### src/rtl/uart_pkg.sv
// Shared UART definitions: FSM state encoding, parity selectors and the
// baud divider calculation used by both transmit and (future) receive paths.
package uart_pkg;

    typedef enum logic [2:0] {
        ST_IDLE   = 3'd0,
        ST_START  = 3'd1,
        ST_DATA   = 3'd2,
        ST_PARITY = 3'd3,
        ST_STOP   = 3'd4
    } uart_state_t;

    localparam int PARITY_NONE = 0;
    localparam int PARITY_ODD  = 1;
    localparam int PARITY_EVEN = 2;

    // Rounds to the nearest whole divider; a non-positive baud yields 0 so
    // the caller's range check reports it instead of dividing by zero.
    function automatic int calc_divider(input int clock_hz, input int baud);
        if (baud <= 0) begin
            return 0;
        end
        return (clock_hz + baud / 2) / baud;
    endfunction

endpackage

### src/rtl/uart_baud_counter.sv
// Free-running bit-period timer: pulses o_bit_done on the last clock of
// every DIVIDER-clock period while enabled; i_clear restarts the period.
module uart_baud_counter #(
    parameter int DIVIDER = 10
) (
    input  logic i_clk,
    input  logic i_rst_n,
    input  logic i_clear,
    input  logic i_enable,
    output logic o_bit_done
);

    localparam int CW = (DIVIDER > 1) ? $clog2(DIVIDER) : 1;
    localparam logic [CW-1:0] LAST_COUNT = CW'(DIVIDER - 1);

    logic [CW-1:0] r_count;
    logic          w_at_last;

    assign w_at_last  = (r_count == LAST_COUNT);
    assign o_bit_done = i_enable && w_at_last;

    always_ff @(posedge i_clk or negedge i_rst_n) begin
        if (!i_rst_n) begin
            r_count <= '0;
        end else if (i_clear) begin
            r_count <= '0;
        end else if (i_enable) begin
            if (w_at_last) begin
                r_count <= '0;
            end else begin
                r_count <= r_count + 1'b1;
            end
        end
    end

endmodule

### src/rtl/uart_byte_tx.sv
// UART transmitter: accepts one byte per frame over valid/ready and sends
// start, LSB-first data, optional parity and stop bits from a single flop.
module uart_byte_tx
    import uart_pkg::*;
#(
    parameter int CLOCK_HZ  = 27_000_000,
    parameter int BAUD_RATE = 115_200,
    parameter int DATA_BITS = 8,
    parameter int PARITY    = 0,
    parameter int STOP_BITS = 1
) (
    input  logic                 clock,
    input  logic                 reset_n,
    // Valid/ready: a byte transfers on any rising edge where input_valid and
    // input_ready are both high; ready depends on state only, never on valid.
    input  logic                 input_valid,
    output logic                 input_ready,
    input  logic [DATA_BITS-1:0] input_data,
    output logic                 tx,
    output logic                 busy,
    output logic [2:0]           debug_state
);

    localparam int DIVIDER = calc_divider(CLOCK_HZ, BAUD_RATE);

    localparam logic [2:0] S_IDLE   = ST_IDLE;
    localparam logic [2:0] S_START  = ST_START;
    localparam logic [2:0] S_DATA   = ST_DATA;
    localparam logic [2:0] S_PARITY = ST_PARITY;
    localparam logic [2:0] S_STOP   = ST_STOP;

    localparam logic [3:0] LAST_DATA = 4'(DATA_BITS - 1);
    localparam logic [3:0] LAST_STOP = 4'(STOP_BITS - 1);
    localparam logic       HAS_PARITY = (PARITY != PARITY_NONE);

    generate
        if (DIVIDER < 2) begin : g_bad_divider
            $error("uart_byte_tx: DIVIDER must be at least 2");
        end
        if (DATA_BITS < 5 || DATA_BITS > 9) begin : g_bad_data_bits
            $error("uart_byte_tx: DATA_BITS must be 5..9");
        end
        if (PARITY != PARITY_NONE && PARITY != PARITY_ODD && PARITY != PARITY_EVEN) begin : g_bad_parity
            $error("uart_byte_tx: PARITY must be 0, 1 or 2");
        end
        if (STOP_BITS < 1 || STOP_BITS > 2) begin : g_bad_stop_bits
            $error("uart_byte_tx: STOP_BITS must be 1 or 2");
        end
    endgenerate

    logic [2:0]           r_state;
    logic                 r_tx;
    logic [DATA_BITS-1:0] r_shift;
    logic [3:0]           r_bit_cnt;
    logic                 r_parity;

    logic                 w_accept;
    logic                 w_bit_done;
    logic                 w_enable;
    logic                 w_parity_in;

    assign input_ready = (r_state == S_IDLE);
    assign busy        = (r_state != S_IDLE);
    assign tx          = r_tx;
    assign debug_state = r_state;

    assign w_accept    = input_valid && input_ready;
    assign w_enable    = (r_state != S_IDLE);
    assign w_parity_in = (PARITY == PARITY_EVEN) ? (^input_data) : (~^input_data);

    uart_baud_counter #(
        .DIVIDER (DIVIDER)
    ) u_baud (
        .i_clk      (clock),
        .i_rst_n    (reset_n),
        .i_clear    (w_accept),
        .i_enable   (w_enable),
        .o_bit_done (w_bit_done)
    );

    // The start bit is driven at the accept edge itself, so every later bit
    // change lands on the bit_done edge that closes the previous period.
    always_ff @(posedge clock or negedge reset_n) begin
        if (!reset_n) begin
            r_state   <= S_IDLE;
            r_tx      <= 1'b1;
            r_shift   <= '0;
            r_bit_cnt <= '0;
            r_parity  <= 1'b0;
        end else begin
            case (r_state)
                S_IDLE: begin
                    r_tx <= 1'b1;
                    if (w_accept) begin
                        r_shift   <= input_data;
                        r_parity  <= w_parity_in;
                        r_tx      <= 1'b0;
                        r_bit_cnt <= '0;
                        r_state   <= S_START;
                    end
                end
                S_START: begin
                    if (w_bit_done) begin
                        r_tx    <= r_shift[0];
                        r_shift <= r_shift >> 1;
                        r_state <= S_DATA;
                    end
                end
                S_DATA: begin
                    if (w_bit_done) begin
                        if (r_bit_cnt == LAST_DATA) begin
                            r_bit_cnt <= '0;
                            if (HAS_PARITY) begin
                                r_tx    <= r_parity;
                                r_state <= S_PARITY;
                            end else begin
                                r_tx    <= 1'b1;
                                r_state <= S_STOP;
                            end
                        end else begin
                            r_tx      <= r_shift[0];
                            r_shift   <= r_shift >> 1;
                            r_bit_cnt <= r_bit_cnt + 1'b1;
                        end
                    end
                end
                S_PARITY: begin
                    if (w_bit_done) begin
                        r_tx      <= 1'b1;
                        r_bit_cnt <= '0;
                        r_state   <= S_STOP;
                    end
                end
                S_STOP: begin
                    r_tx <= 1'b1;
                    if (w_bit_done) begin
                        if (r_bit_cnt == LAST_STOP) begin
                            r_bit_cnt <= '0;
                            r_state   <= S_IDLE;
                        end else begin
                            r_bit_cnt <= r_bit_cnt + 1'b1;
                        end
                    end
                end
                default: begin
                    r_tx      <= 1'b1;
                    r_bit_cnt <= '0;
                    r_state   <= S_IDLE;
                end
            endcase
        end
    end

endmodule

### config.mk
export PLATFORM = asap7
export DESIGN_NAME = uart_byte_tx
export DESIGN_NICKNAME = d
export VERILOG_FILES = /design/src/rtl/uart_pkg.sv /design/src/rtl/uart_baud_counter.sv /design/src/rtl/uart_byte_tx.sv
export SDC_FILE = /design/constraint.sdc
export NUM_CORES = 1
export LEC_CHECK = 0
export ABC_AREA = 1
export BUFFER_PORTS_ARGS = -buffer_cell BUFx2_ASAP7_75t_R
export CAP_MARGIN = 5
export CORE_MARGIN = 2.5
export CORE_UTILIZATION = 40
export CORNER = TC
export CTS_CLUSTER_DIAMETER = 30
export DETAILED_ROUTE_END_ITERATION = 10
export SLEW_MARGIN = 10
export SYNTH_ARGS = -nofsm -noshare
export SYNTH_HDL_FRONTEND = slang
export SYNTH_SLANG_ARGS = --single-unit
### constraint.sdc
# times in ps, capacitances in fF
create_clock -name clock -period 280 [get_ports clock]
set_clock_uncertainty 15 [all_clocks]
set_input_delay 42 -clock clock [delete_from_list [all_inputs] [get_ports clock]]
set_output_delay 42 -clock clock [all_outputs]
set_load 1 [all_outputs]
==> metrics.txt, run 1 <==
status=finished, violations left; failing checks=hold timing, setup timing; fin crit share=101%; Die X-Extent=12.9 µm; Power Density=3860 nW/µm²; Placed Area=30.5 µm²; largest net degree at the start of global routing=25; VDD IR-drop max=1.47 mV; M4 wire len=27 µm; min Tclk post-route=283 ps; Clock Latency Late Sink=50 ps; number of DRC markers in iteration 0=30; # setup viols final=1; CTS Buf Count=3; Mapped Cells=194; area leader, netlist=DFFASRHQNx1; FP Rows=28; GRT Util Overall=3.44%; PortBufs=16; PnR worst setup slack=-2.91 ps; Post-Layout Cell Count=331; Via density=5.62; Max-Cap Viols=0; CTS tree=done; RR Startpoint=debug_state[1]$_DFFE_PN0P_; RSZ-0062 raised after global routing=yes; Slew Limit Fails=0; WL/cell=1.36 µm; post-synth design cell area=25.1 µm²; crit path kind=reg -> out; relative slew slack=66.4%; number of iterations in the first detailed-routing pass=2; wire length on M3=224 µm; antenna-violating nets left=0; vias in the first global route=1706; DRC Markers=0; fmax=3.53 GHz; gr ovfl total=0; Worst-path clk slew=43 ps; Worst R2R End=debug_state[2]$_DFFE_PN0P_; flops & latches, synth=24; CP Data Arrival Time=226 ps; Final HPWL DP=361 µm; Placed Cells=308; Core ar.=59.2 µm²; Max Root-Sink Buffers=2; global-route wire length before repair=760 µm; share of post-route cells with drive strength above 1=36.0%; CP Max Fanout=5; Diodes inserted=0; Top Ports=17; vias=1860; CTS sink cnt=24; largest cells by area after synthesis=DFFASRHQNx1 36%, OAI21x1 13%, NAND2x1 11%; Util after Layout=56.0%; M2 Wirelength=179 µm; Synth top area share=36.3%; sequential fraction of the synthesis area=36.3%; LEAKAGE=37.1 nW; worst slack, placed=0.734 ps; area grow syn2layout=32.1%; nets=287; Worst-Margin Slew=107 ps; Die Y=12.9 µm; Syn Area/Cell=0.129 µm²; final WL=451 µm; final hold vios=2; Startpoint Class=flop; Hold WC Path Type=in -> async; reg-to-reg slack, setup=1 ps; initial core utilization=42.4%; R2R depth=10; yosys warns=1; critical path capture point type=output pin; Die ar.=167 µm²; Worst Setup SP=debug_state[1]$_DFFE_PN0P_; final hold slack=-0.301 ps; Netlist cell types=28; H-tree depth=1; Finished Cell Area=33.2 µm²; Worst Path Required=223 ps; Root Buffer=BUFx2; Final GP Congestion=0.541
==> routing by layer <==
layer | share of wire, % | vias to the layer above | global-route usage [%]
M7 | 0 | - | 0
M6 | 0 | 0 | 0
M5 | 4.4 | 0 | 1.37
M4 | 6.0 | 16 | 0.958
M3 | 50 | 61 | 6.63
M2 | 40 | 1029 | 7.77
M1 | - | 754 | -
==> power by group <==
group | total, mW | switching [mW] | internal, mW
Sequential | 0.0755 | 0 | 0.0755
Clock | 0.0446 | 0.0318 | 0.0127
Combinational | 0.00788 | 0.00557 | 0.00227
==> critical path, cell delays in order (launching register included) <==
cell and delay [ps]:
DFFASRHQNx1 68, BUFx6f 26, NAND2x2 14, INVx2 10, NAND2x1 13, BUFx3 24
BUFx6f 17
==> area by class of cell <==
cell class	instances	area, µm²
tap	56	1.63
inverter	31	1.59
sequential	24	9.10
tie	24	1.05
clock buffer	3	0.219
clock inverter	1	0.0729
timing repair buffer	61	5.74
multi-input combinational	131	13.7
fill	330	26.0
==> kinds of logic (layout without fill, tap and decap cells) <==
logic type / Yosys count / after routing / share of synthesized area (%)
compound gates: 55 / 55 / 24.0
xor+xnor: 2 / 2 / 1.28
buf+inv: 38 / 96 / 9.36
flops: 24 / 24 / 36.3
other cells: 1 / 24 / 0.174
simple gates: 74 / 74 / 28.9
==> cell usage after synthesis (all sizes together) <==
| cell | instances |
|---|---|
| AND2 | 5 |
| AND3 | 3 |
| AO21 | 11 |
| AO32 | 1 |
| AOI21 | 5 |
| BUF | 7 |
| DFFASRHQN | 24 |
| INV | 31 |
| NAND2 | 33 |
| NAND3 | 3 |
| NOR2 | 22 |
| NOR3 | 2 |
| OA21 | 9 |
| OA22 | 1 |
| OAI21 | 27 |
| OAI22 | 1 |
| OR3 | 5 |
| OR4 | 1 |
| TIEHI | 1 |
| XOR2 | 2 |
==> cells in the final DEF, fill, tap and decap left out, drive strengths merged, types with 2 or more instances in the layout <==
cell,instances
BUF,64
NAND2,33
INV,32
OAI21,27
DFFASRHQN,24
TIEHI,24
NOR2,22
AO21,11
OA21,9
AOI21,5
OR3,5
AND2,5
NAND3,3
AND3,3
NOR3,2
XOR2,2
==> what timing repair did <==
item                       in CTS  in global routing
gates resized for setup        12                  6
cloned                          0                  0
pin swaps                       2                  9
hold endpoints to repair       24                  0
setup endpoints to repair      13                 21
setup buffers                   9                  8
hold buffers                    2                  0
==> registers in the layout (all words and copies together) (netlist names) <==
signal / cells
r_shift: 8
u_baud.r_count: 8
r_bit_cnt: 4
debug_state: 3
tx: 1
==> through the flow <==
stage               TNS (ps)  total power [mW]  hold slack (ps)
global placement           0            0.0859             41.3
finish                 -2.91             0.128           -0.301
floorplan              -31.3            0.0811            0.332
CTS                    -16.8             0.129            0.498
global route           -79.1             0.133             1.88
detailed placement         0            0.0858             40.8
==> worst max-delay path by stage <==
stage	endpoint	cells after the start	slack (ps)
after floorplan	r_shift[0]$_DFFE_PN0P_	10	-4
after global placement	u_baud.r_count[3]$_DFFE_PN0P_	8	0.4
after detailed placement	u_baud.r_count[3]$_DFFE_PN0P_	7	0.7
after CTS	busy	6	-8
after global routing	busy	6	-13
final	busy	6	-3
No activity file was read; power rests on OpenSTA's default activity.
==> run 2, diff against run 1 <==
Settings changed: SYNTH_HIERARCHICAL set to 1, SYNTH_MINIMUM_KEEP_SIZE set to 0, TNS_END_PERCENT set to 5.
==> run 2 against run 1 <==
Compared with the run above:
- the run ends with setup timing unresolved
- via count increased by 7.3%
- largest power group is now combinational cells
- fmax shrank 5.4%
- synthesized area is 13% higher
- non-clock buffer count down 1
- largest cell class unchanged
- hold slack better by 0.46 ps
- clock power increased by 26%
- critical endpoint is now r_shift[6]$_DFFE_PN0P_
==> metrics.txt, run 2 <==
status=finished, violations left; failing checks=setup timing; Die Y=13.4 µm (+3.9%); initial core utilization=41.8% (-0.54 points); Worst Setup SP=debug_state[0]$_DFFE_PN0P_; Netlist cell types=29 (+3.6%); area grow syn2layout=26.3%; reg-to-reg slack, setup=-19 ps (-20 ps); Max-Cap Viols=0 (unchanged); final hold vios=0 (-2); most frequent cell after synthesis=NAND2x1; CTS Buf Count=3 (unchanged); Top Registers=r_shift (8), u_baud/r_count (8), r_bit_cnt (4); most common cell after layout, fill and taps aside=BUFx3; crit path kind=reg -> reg; Root Buffer=BUFx2; area leader, netlist=DFFASRHQNx1; Async SR Flop Fraction=100% (unchanged); Worst-Margin Slew=111 ps (+4.06 ps); gr ovfl total=0 (unchanged); Post-Layout Cell Count=352 (+6.3%); Syn Area/Cell=0.133 µm² (+3.0%); Placed Cells=335 (+8.8%); PnR worst setup slack=-18.9 ps (-16.0 ps); Die ar.=180 µm² (+7.9%); total power=815 µW (+540%); Top Ports=17 (unchanged); number of DRC markers in iteration 0=20 (-33%); PortBufs=16 (unchanged); most frequent cells after synthesis=30 x NAND2x1, 24 x DFFASRHQNx1, 24 x NOR2x1, 22 x INVx1, 19 x OAI21x1; Synth top area share=32.1% (-4.2 points); GRT Util Overall=3.63% (+0.19 points); Via density=5.67 (+0.91%); number of iterations in the first detailed-routing pass=4 (+2); fmax=3.35 GHz (-5.4%); Final HPWL DP=407 µm (+13%); CTS tree=done; Worst Path Required=301 ps (+78 ps); sequential fraction of the synthesis area=32.1% (-4.2 points); critical path capture point type=flop; Clock Latency Late Sink=51 ps (about the same); relative slew slack=65.2% (-1.3 points); Slew Limit Fails=0 (unchanged); fin crit share=107% (+5.7 points); VDD IR-drop max=5.06 mV (+240%); worst slack, placed=-19.4 ps (-20.1 ps); vias in the first global route=1868 (+9.5%); Final GP Congestion=0.558 (+3.2%); vias=1996 (+7.3%); CP Max Fanout=6 (+1); RR Startpoint=debug_state[0]$_DFFE_PN0P_; Mapped Cells=213 (+9.8%); FP Rows=30 (+7.1%); nets=304 (+5.9%); Power Density=22800 nW/µm² (+490%); multi-input logic area=16.8 µm² (+22%); antenna-violating nets left=0 (unchanged); register area=9.10 µm² (unchanged); Diodes inserted=0 (unchanged); Worst R2R End=r_shift[6]$_DFFE_PN0P_; R2R depth=11 (+1); Startpoint Class=flop; largest net degree at the start of global routing=25 (unchanged); post-synth design cell area=28.4 µm² (+13%); CTS sink cnt=24 (unchanged); WL/cell=1.45 µm (+6.5%); most frequent cells in the layout=35 x BUFx3, 29 x NAND2x1, 24 x NOR2x1, 24 x DFFASRHQNx1, 24 x TIEHIx1; Critical path destination=r_shift[6]$_DFFE_PN0P_; Core ar.=67.8 µm² (+15%); final WL=511 µm (+13%); flops & latches, synth=24 (unchanged); yosys warns=33 (+32); RSZ-0062 raised after global routing=yes; largest cells by area after synthesis=DFFASRHQNx1 32%, NAND2x1 9.2%, OAI21x1 7.8%; # setup viols final=18 (+17); Hold WC Path Type=in -> async; H-tree depth=1 (unchanged); Worst-path clk slew=43 ps (about the same); DRC Markers=0 (unchanged); LEAKAGE=26.3 nW (-29%); share of post-route cells with drive strength above 1=33.2% (-2.8 points); Max Root-Sink Buffers=2 (unchanged); fillcell total=399 (+21%); CP Data Arrival Time=320 ps (+94 ps); Die X-Extent=13.4 µm (+3.9%); most used flip-flop cell after synthesis=DFFASRHQNx1; global-route wire length before repair=858 µm (+13%); min Tclk post-route=299 ps (+16.0 ps)
-- run 2: changes by cell type in the layout (fill, tap and decap cells not counted), sizes merged, moves of 4 or more --
| cell | before | now |
|---|---|---|
| NAND3 | 3 | 12 |
| AOI21 | 5 | 14 |
| AND3 | 3 | 7 |
| OA21 | 9 | 2 |
| NOR3 | 2 | 7 |
| NOR2 | 22 | 31 |
| AO21 | 11 | 15 |
| OAI21 | 27 | 19 |
| INV | 32 | 28 |
| OR3 | 5 | 1 |
-- run 2: cell families after synthesis --
kind of cell / Yosys count / share of synthesized area (%)
XOR/XNOR: 1 / 0.565
AND/OR/NAND/NOR: 99 / 38.5
buffers and inverters: 35 / 8.48
other: 2 / 0.308
flip-flops: 24 / 32.1
AO/OA/AOI/OAI: 52 / 20.0
-- run 2: critical path, stage by stage (launching register included) --
cell         delay [ps]
DFFASRHQNx1          71
AND2x4               28
NAND2x2              13
INVx2                 9
NOR2x1               12
NAND3x1              14
NOR2x1               20
NOR3x1               22
INVx2                22
BUFx4f               29
AOI21x1              15
AOI21x1              13
-- run 2: routing by layer --
layer  vias to the layer above  track usage [%]  wire (µm)
M1                         818                -          -
M2                        1099             8.65        218
M3                          65             7.06        248
M4                          14            0.725         30
M5                           0             1.12         14
M6                           0                0          0
M7                           -                0          0
-- run 2: how the worst min path moves through the flow --
stage                       start                        to  slack, ps  cells past startpoint
after floorplan           reset_n            tx$_DFFE_PN1P_        0.3                      0
after global placement    reset_n  r_bit_cnt[1]$_DFFE_PN0P_         49                      1
after detailed placement  reset_n  r_bit_cnt[1]$_DFFE_PN0P_         50                      1
after CTS                 reset_n  r_bit_cnt[1]$_DFFE_PN0P_          1                      2
after global routing      reset_n  r_bit_cnt[1]$_DFFE_PN0P_          2                      2
final                     reset_n  r_bit_cnt[1]$_DFFE_PN0P_        0.2                      2
-- run 2: report_power, final --
part	internal (mW)	switching, mW	total (mW)	leakage [nW]
Combinational	0.258	0.340	0.598	22.0
Sequential	0.138	0.0235	0.161	3.86
Clock	0.0231	0.0332	0.0563	0.443
Total	0.419	0.397	0.815	26.3
-- run 2: per-stage QoR --
| step | TNS [ps] | hold WS, ps | area [µm²] | utilization (%) |
|---|---|---|---|---|
| global placement | -152 | 49.3 | 34.1 | 50.3 |
| floorplan | -811 | 0.332 | 29.5 | - |
| finish | -248 | 0.155 | 35.8 | 52.9 |
| CTS | -242 | 1.37 | 35.8 | 52.8 |
| global route | -439 | 1.63 | 35.8 | 52.9 |
| detailed placement | -216 | 49.7 | 34.1 | 50.3 |
-- run 2: what timing repair did --
action	in CTS	in global routing
pin swaps	7	2
setup buffers	9	0
hold buffers	3	0
hold endpoints to repair	25	0
endpoints found under the setup margin	18	22
resized for setup	5	1
cloned	1	0
-- run 2: cell type report --
cell class,count,area share (%)
clock buffer,4,1.10
tie,24,2.93
sequential,24,25.4
multi-input combinational,152,47.0
inverter,28,4.03
timing repair buffer,60,14.7
tap,60,4.88
==> run 3, diff against run 2 <==
Settings changed: CELL_PAD_IN_SITES_DETAIL_PLACEMENT set to 1, CELL_PAD_IN_SITES_GLOBAL_PLACEMENT set to 2, CORE_UTILIZATION 40 to 36, PLACE_DENSITY_LB_ADDON set to 0.3.
==> run 3 against run 2 <==
Compared with the run above:
- the flow still finishes with violations (setup timing)
- setup slack lost 0.94 ps
- clock power shrank 2%
- final area shrank 1.3%
- sequential cell count is the same
- combinational power shrank 5.5%
- sequential power is essentially flat
- global-route usage is essentially flat
- via count shrank 4.1%
- first-iteration DRC count grew 95%
- die area grew 6.9%
==> metrics.txt, run 3 (synthesis results as in run 2) <==
status=finished, violations left; failing checks=setup timing; min Tclk post-route=300 ps (+0.939 ps); M2 Wirelength=228 µm (+4.6%); CP Max Fanout=8 (+2); relative slew slack=65.7% (+0.53 points); Via density=5.53 (-2.4%); CP peak stage delay=69 ps (-2 ps); most frequent cells in the layout=29 x NAND2x1, 25 x BUFx3, 24 x NOR2x1, 24 x DFFASRHQNx1, 24 x TIEHIx1; CP bufs+invs=3 (unchanged); Root Buffer=BUFx2; Final HPWL DP=438 µm (+7.5%); GRT Util Overall=3.61% (-0.020 points); Diodes inserted=0 (unchanged); Post-Layout Cell Count=346 (-1.7%); nets=294 (-3.3%); vias=1915 (-4.1%); slowest CP cell=DFFASRHQNx1; CP Data Arrival Time=321 ps (about the same); vias in the first global route=2007 (+7.4%); Critical path destination=r_shift[5]$_DFFE_PN0P_; RR Startpoint=debug_state[0]$_DFFE_PN0P_; Max-Cap Viols=0 (unchanged); Util after Layout=46.5% (-6.4 points); area grow syn2layout=24.6%; number of DRC markers in iteration 0=39 (+95%); M4 wire len=20 µm (-33%); Die X-Extent=13.9 µm (+3.4%); Worst-path clk slew=41 ps (-2 ps); global-route wire length before repair=925 µm (+7.8%); WL/cell=1.59 µm (+9.5%); CTS sink cnt=24 (unchanged); antenna-violating nets left=0 (unchanged); Top Ports=17 (unchanged); grt M3 use=7.51% (+0.45 points); Placed Cells=337 (+0.60%); global routing's busiest layer=M2; Core ar.=76.0 µm² (+12%); largest net degree at the start of global routing=25 (unchanged); H-tree depth=1 (unchanged); Worst Path Required=301 ps (about the same); Crit path max-delay family=simple AND/OR/NAND/NOR gates; wire length on M3=284 µm (+15%); crit path kind=reg -> reg; number of iterations in the first detailed-routing pass=2 (-2); PnR worst setup slack=-19.9 ps (-0.939 ps); Clock Latency Late Sink=51 ps (about the same); RSZ-0062 raised after global routing=yes; CTS Buf Count=3 (unchanged); final hold vios=0 (unchanged); Stages on worst setup path=11 (unchanged); Finished Cell Area=35.4 µm² (-1.3%); fillcell total=543 (+36%); gr ovfl total=0 (unchanged); Worst R2R End=r_shift[5]$_DFFE_PN0P_; most common cell after layout, fill and taps aside=NAND2x1; M4 track demand over resource=0.793% (+0.068 points); final WL=550 µm (+7.6%); Top Registers=r_shift (8), u_baud/r_count (8), r_bit_cnt (4); PortBufs=16 (unchanged); DRC Markers=0 (unchanged); Max Root-Sink Buffers=2 (unchanged); Placed Area=34.2 µm² (+0.34%); fin crit share=107% (+0.34 points); CP cell instances=AND2x4 > NAND2x2 > INVx2 > NOR2x1 > NAND3x1 > NOR2x1 > NOR3x1 > INVx2 > BUFx6f > AO21x1 > NAND2x2; # setup viols final=16 (-2); critical path capture point type=flop; grt M2 use=8.10% (-0.56 points); Worst Setup SP=debug_state[0]$_DFFE_PN0P_; LEAKAGE=25.9 nW (-1.9%); Final GP Congestion=0.527 (-5.5%); share of post-route cells with drive strength above 1=31.6% (-1.7 points); Slew Limit Fails=0 (unchanged); Startpoint Class=flop; Die ar.=193 µm² (+6.9%); fmax=3.33 GHz (-0.31%); initial core utilization=37.3% (-4.5 points); Worst-Margin Slew=110 ps (-1.70 ps); reg-to-reg slack, setup=-20 ps (about the same); CTS tree=done; FP Rows=32 (+6.7%); Power Density=22100 nW/µm² (-2.7%); Die Y=13.9 µm (+3.4%); R2R depth=11 (unchanged); VDD IR-drop max=4.56 mV (-9.8%); Hold WC Path Type=in -> async
run 3: worst min-delay path by stage:
stage	slack, ps	end
finish	1	r_bit_cnt[0]$_DFFE_PN0P_
global route	-0.1	r_shift[6]$_DFFE_PN0P_
CTS	0.02	r_shift[6]$_DFFE_PN0P_
detailed placement	50	r_bit_cnt[0]$_DFFE_PN0P_
global placement	49	r_bit_cnt[0]$_DFFE_PN0P_
floorplan	0.3	tx$_DFFE_PN1P_
run 3: where the power goes:
group          internal (mW)  switching (mW)  leakage [nW]
combinational          0.231           0.334          21.6
sequential             0.138          0.0247          3.86
clock                 0.0231          0.0318         0.443
total                  0.392           0.391          25.9
run 3: layout make-up:
type | count | area (µm²) | share of cell area, %
multi-input combinational | 152 | 17.0 | 48.0
sequential | 24 | 9.10 | 25.7
timing repair buffer | 50 | 4.52 | 12.8
tap | 64 | 1.87 | 5.28
tie | 24 | 1.05 | 2.97
inverter | 28 | 1.44 | 4.08
clock buffer | 4 | 0.394 | 1.11
run 3: stage by stage:
step / TNS (ps) / hold WS [ps] / power [mW] / worst slack, ps
final: -226 / 1.35 / 0.783 / -19.9
after global placement: -173 / 49.4 / 0.720 / -15.1
after CTS: -199 / 0.0161 / 0.792 / -19.0
after global routing: -484 / -0.140 / 0.821 / -34.8
after floorplan: -811 / 0.332 / 0.622 / -59.0
after detailed placement: -235 / 49.6 / 0.722 / -20.9
run 3: what timing repair did:
| action | in CTS | in global routing |
|---|---|---|
| resized for setup | 5 | 4 |
| gates cloned | 1 | 0 |
| endpoints found under the hold margin | 24 | 0 |
| endpoints found under the setup margin | 17 | 24 |
| pin swaps | 10 | 5 |
| setup buffers | 1 | 1 |
| hold buffers | 2 | 0 |
run 3: routing by layer:
metal | vias to the layer above | part of all wire (%)
M6 | 0 | 0
M2 | 1060 | 41
M1 | 797 | -
M4 | 15 | 3.6
M7 | - | 0
M3 | 43 | 52
M5 | 0 | 3.1
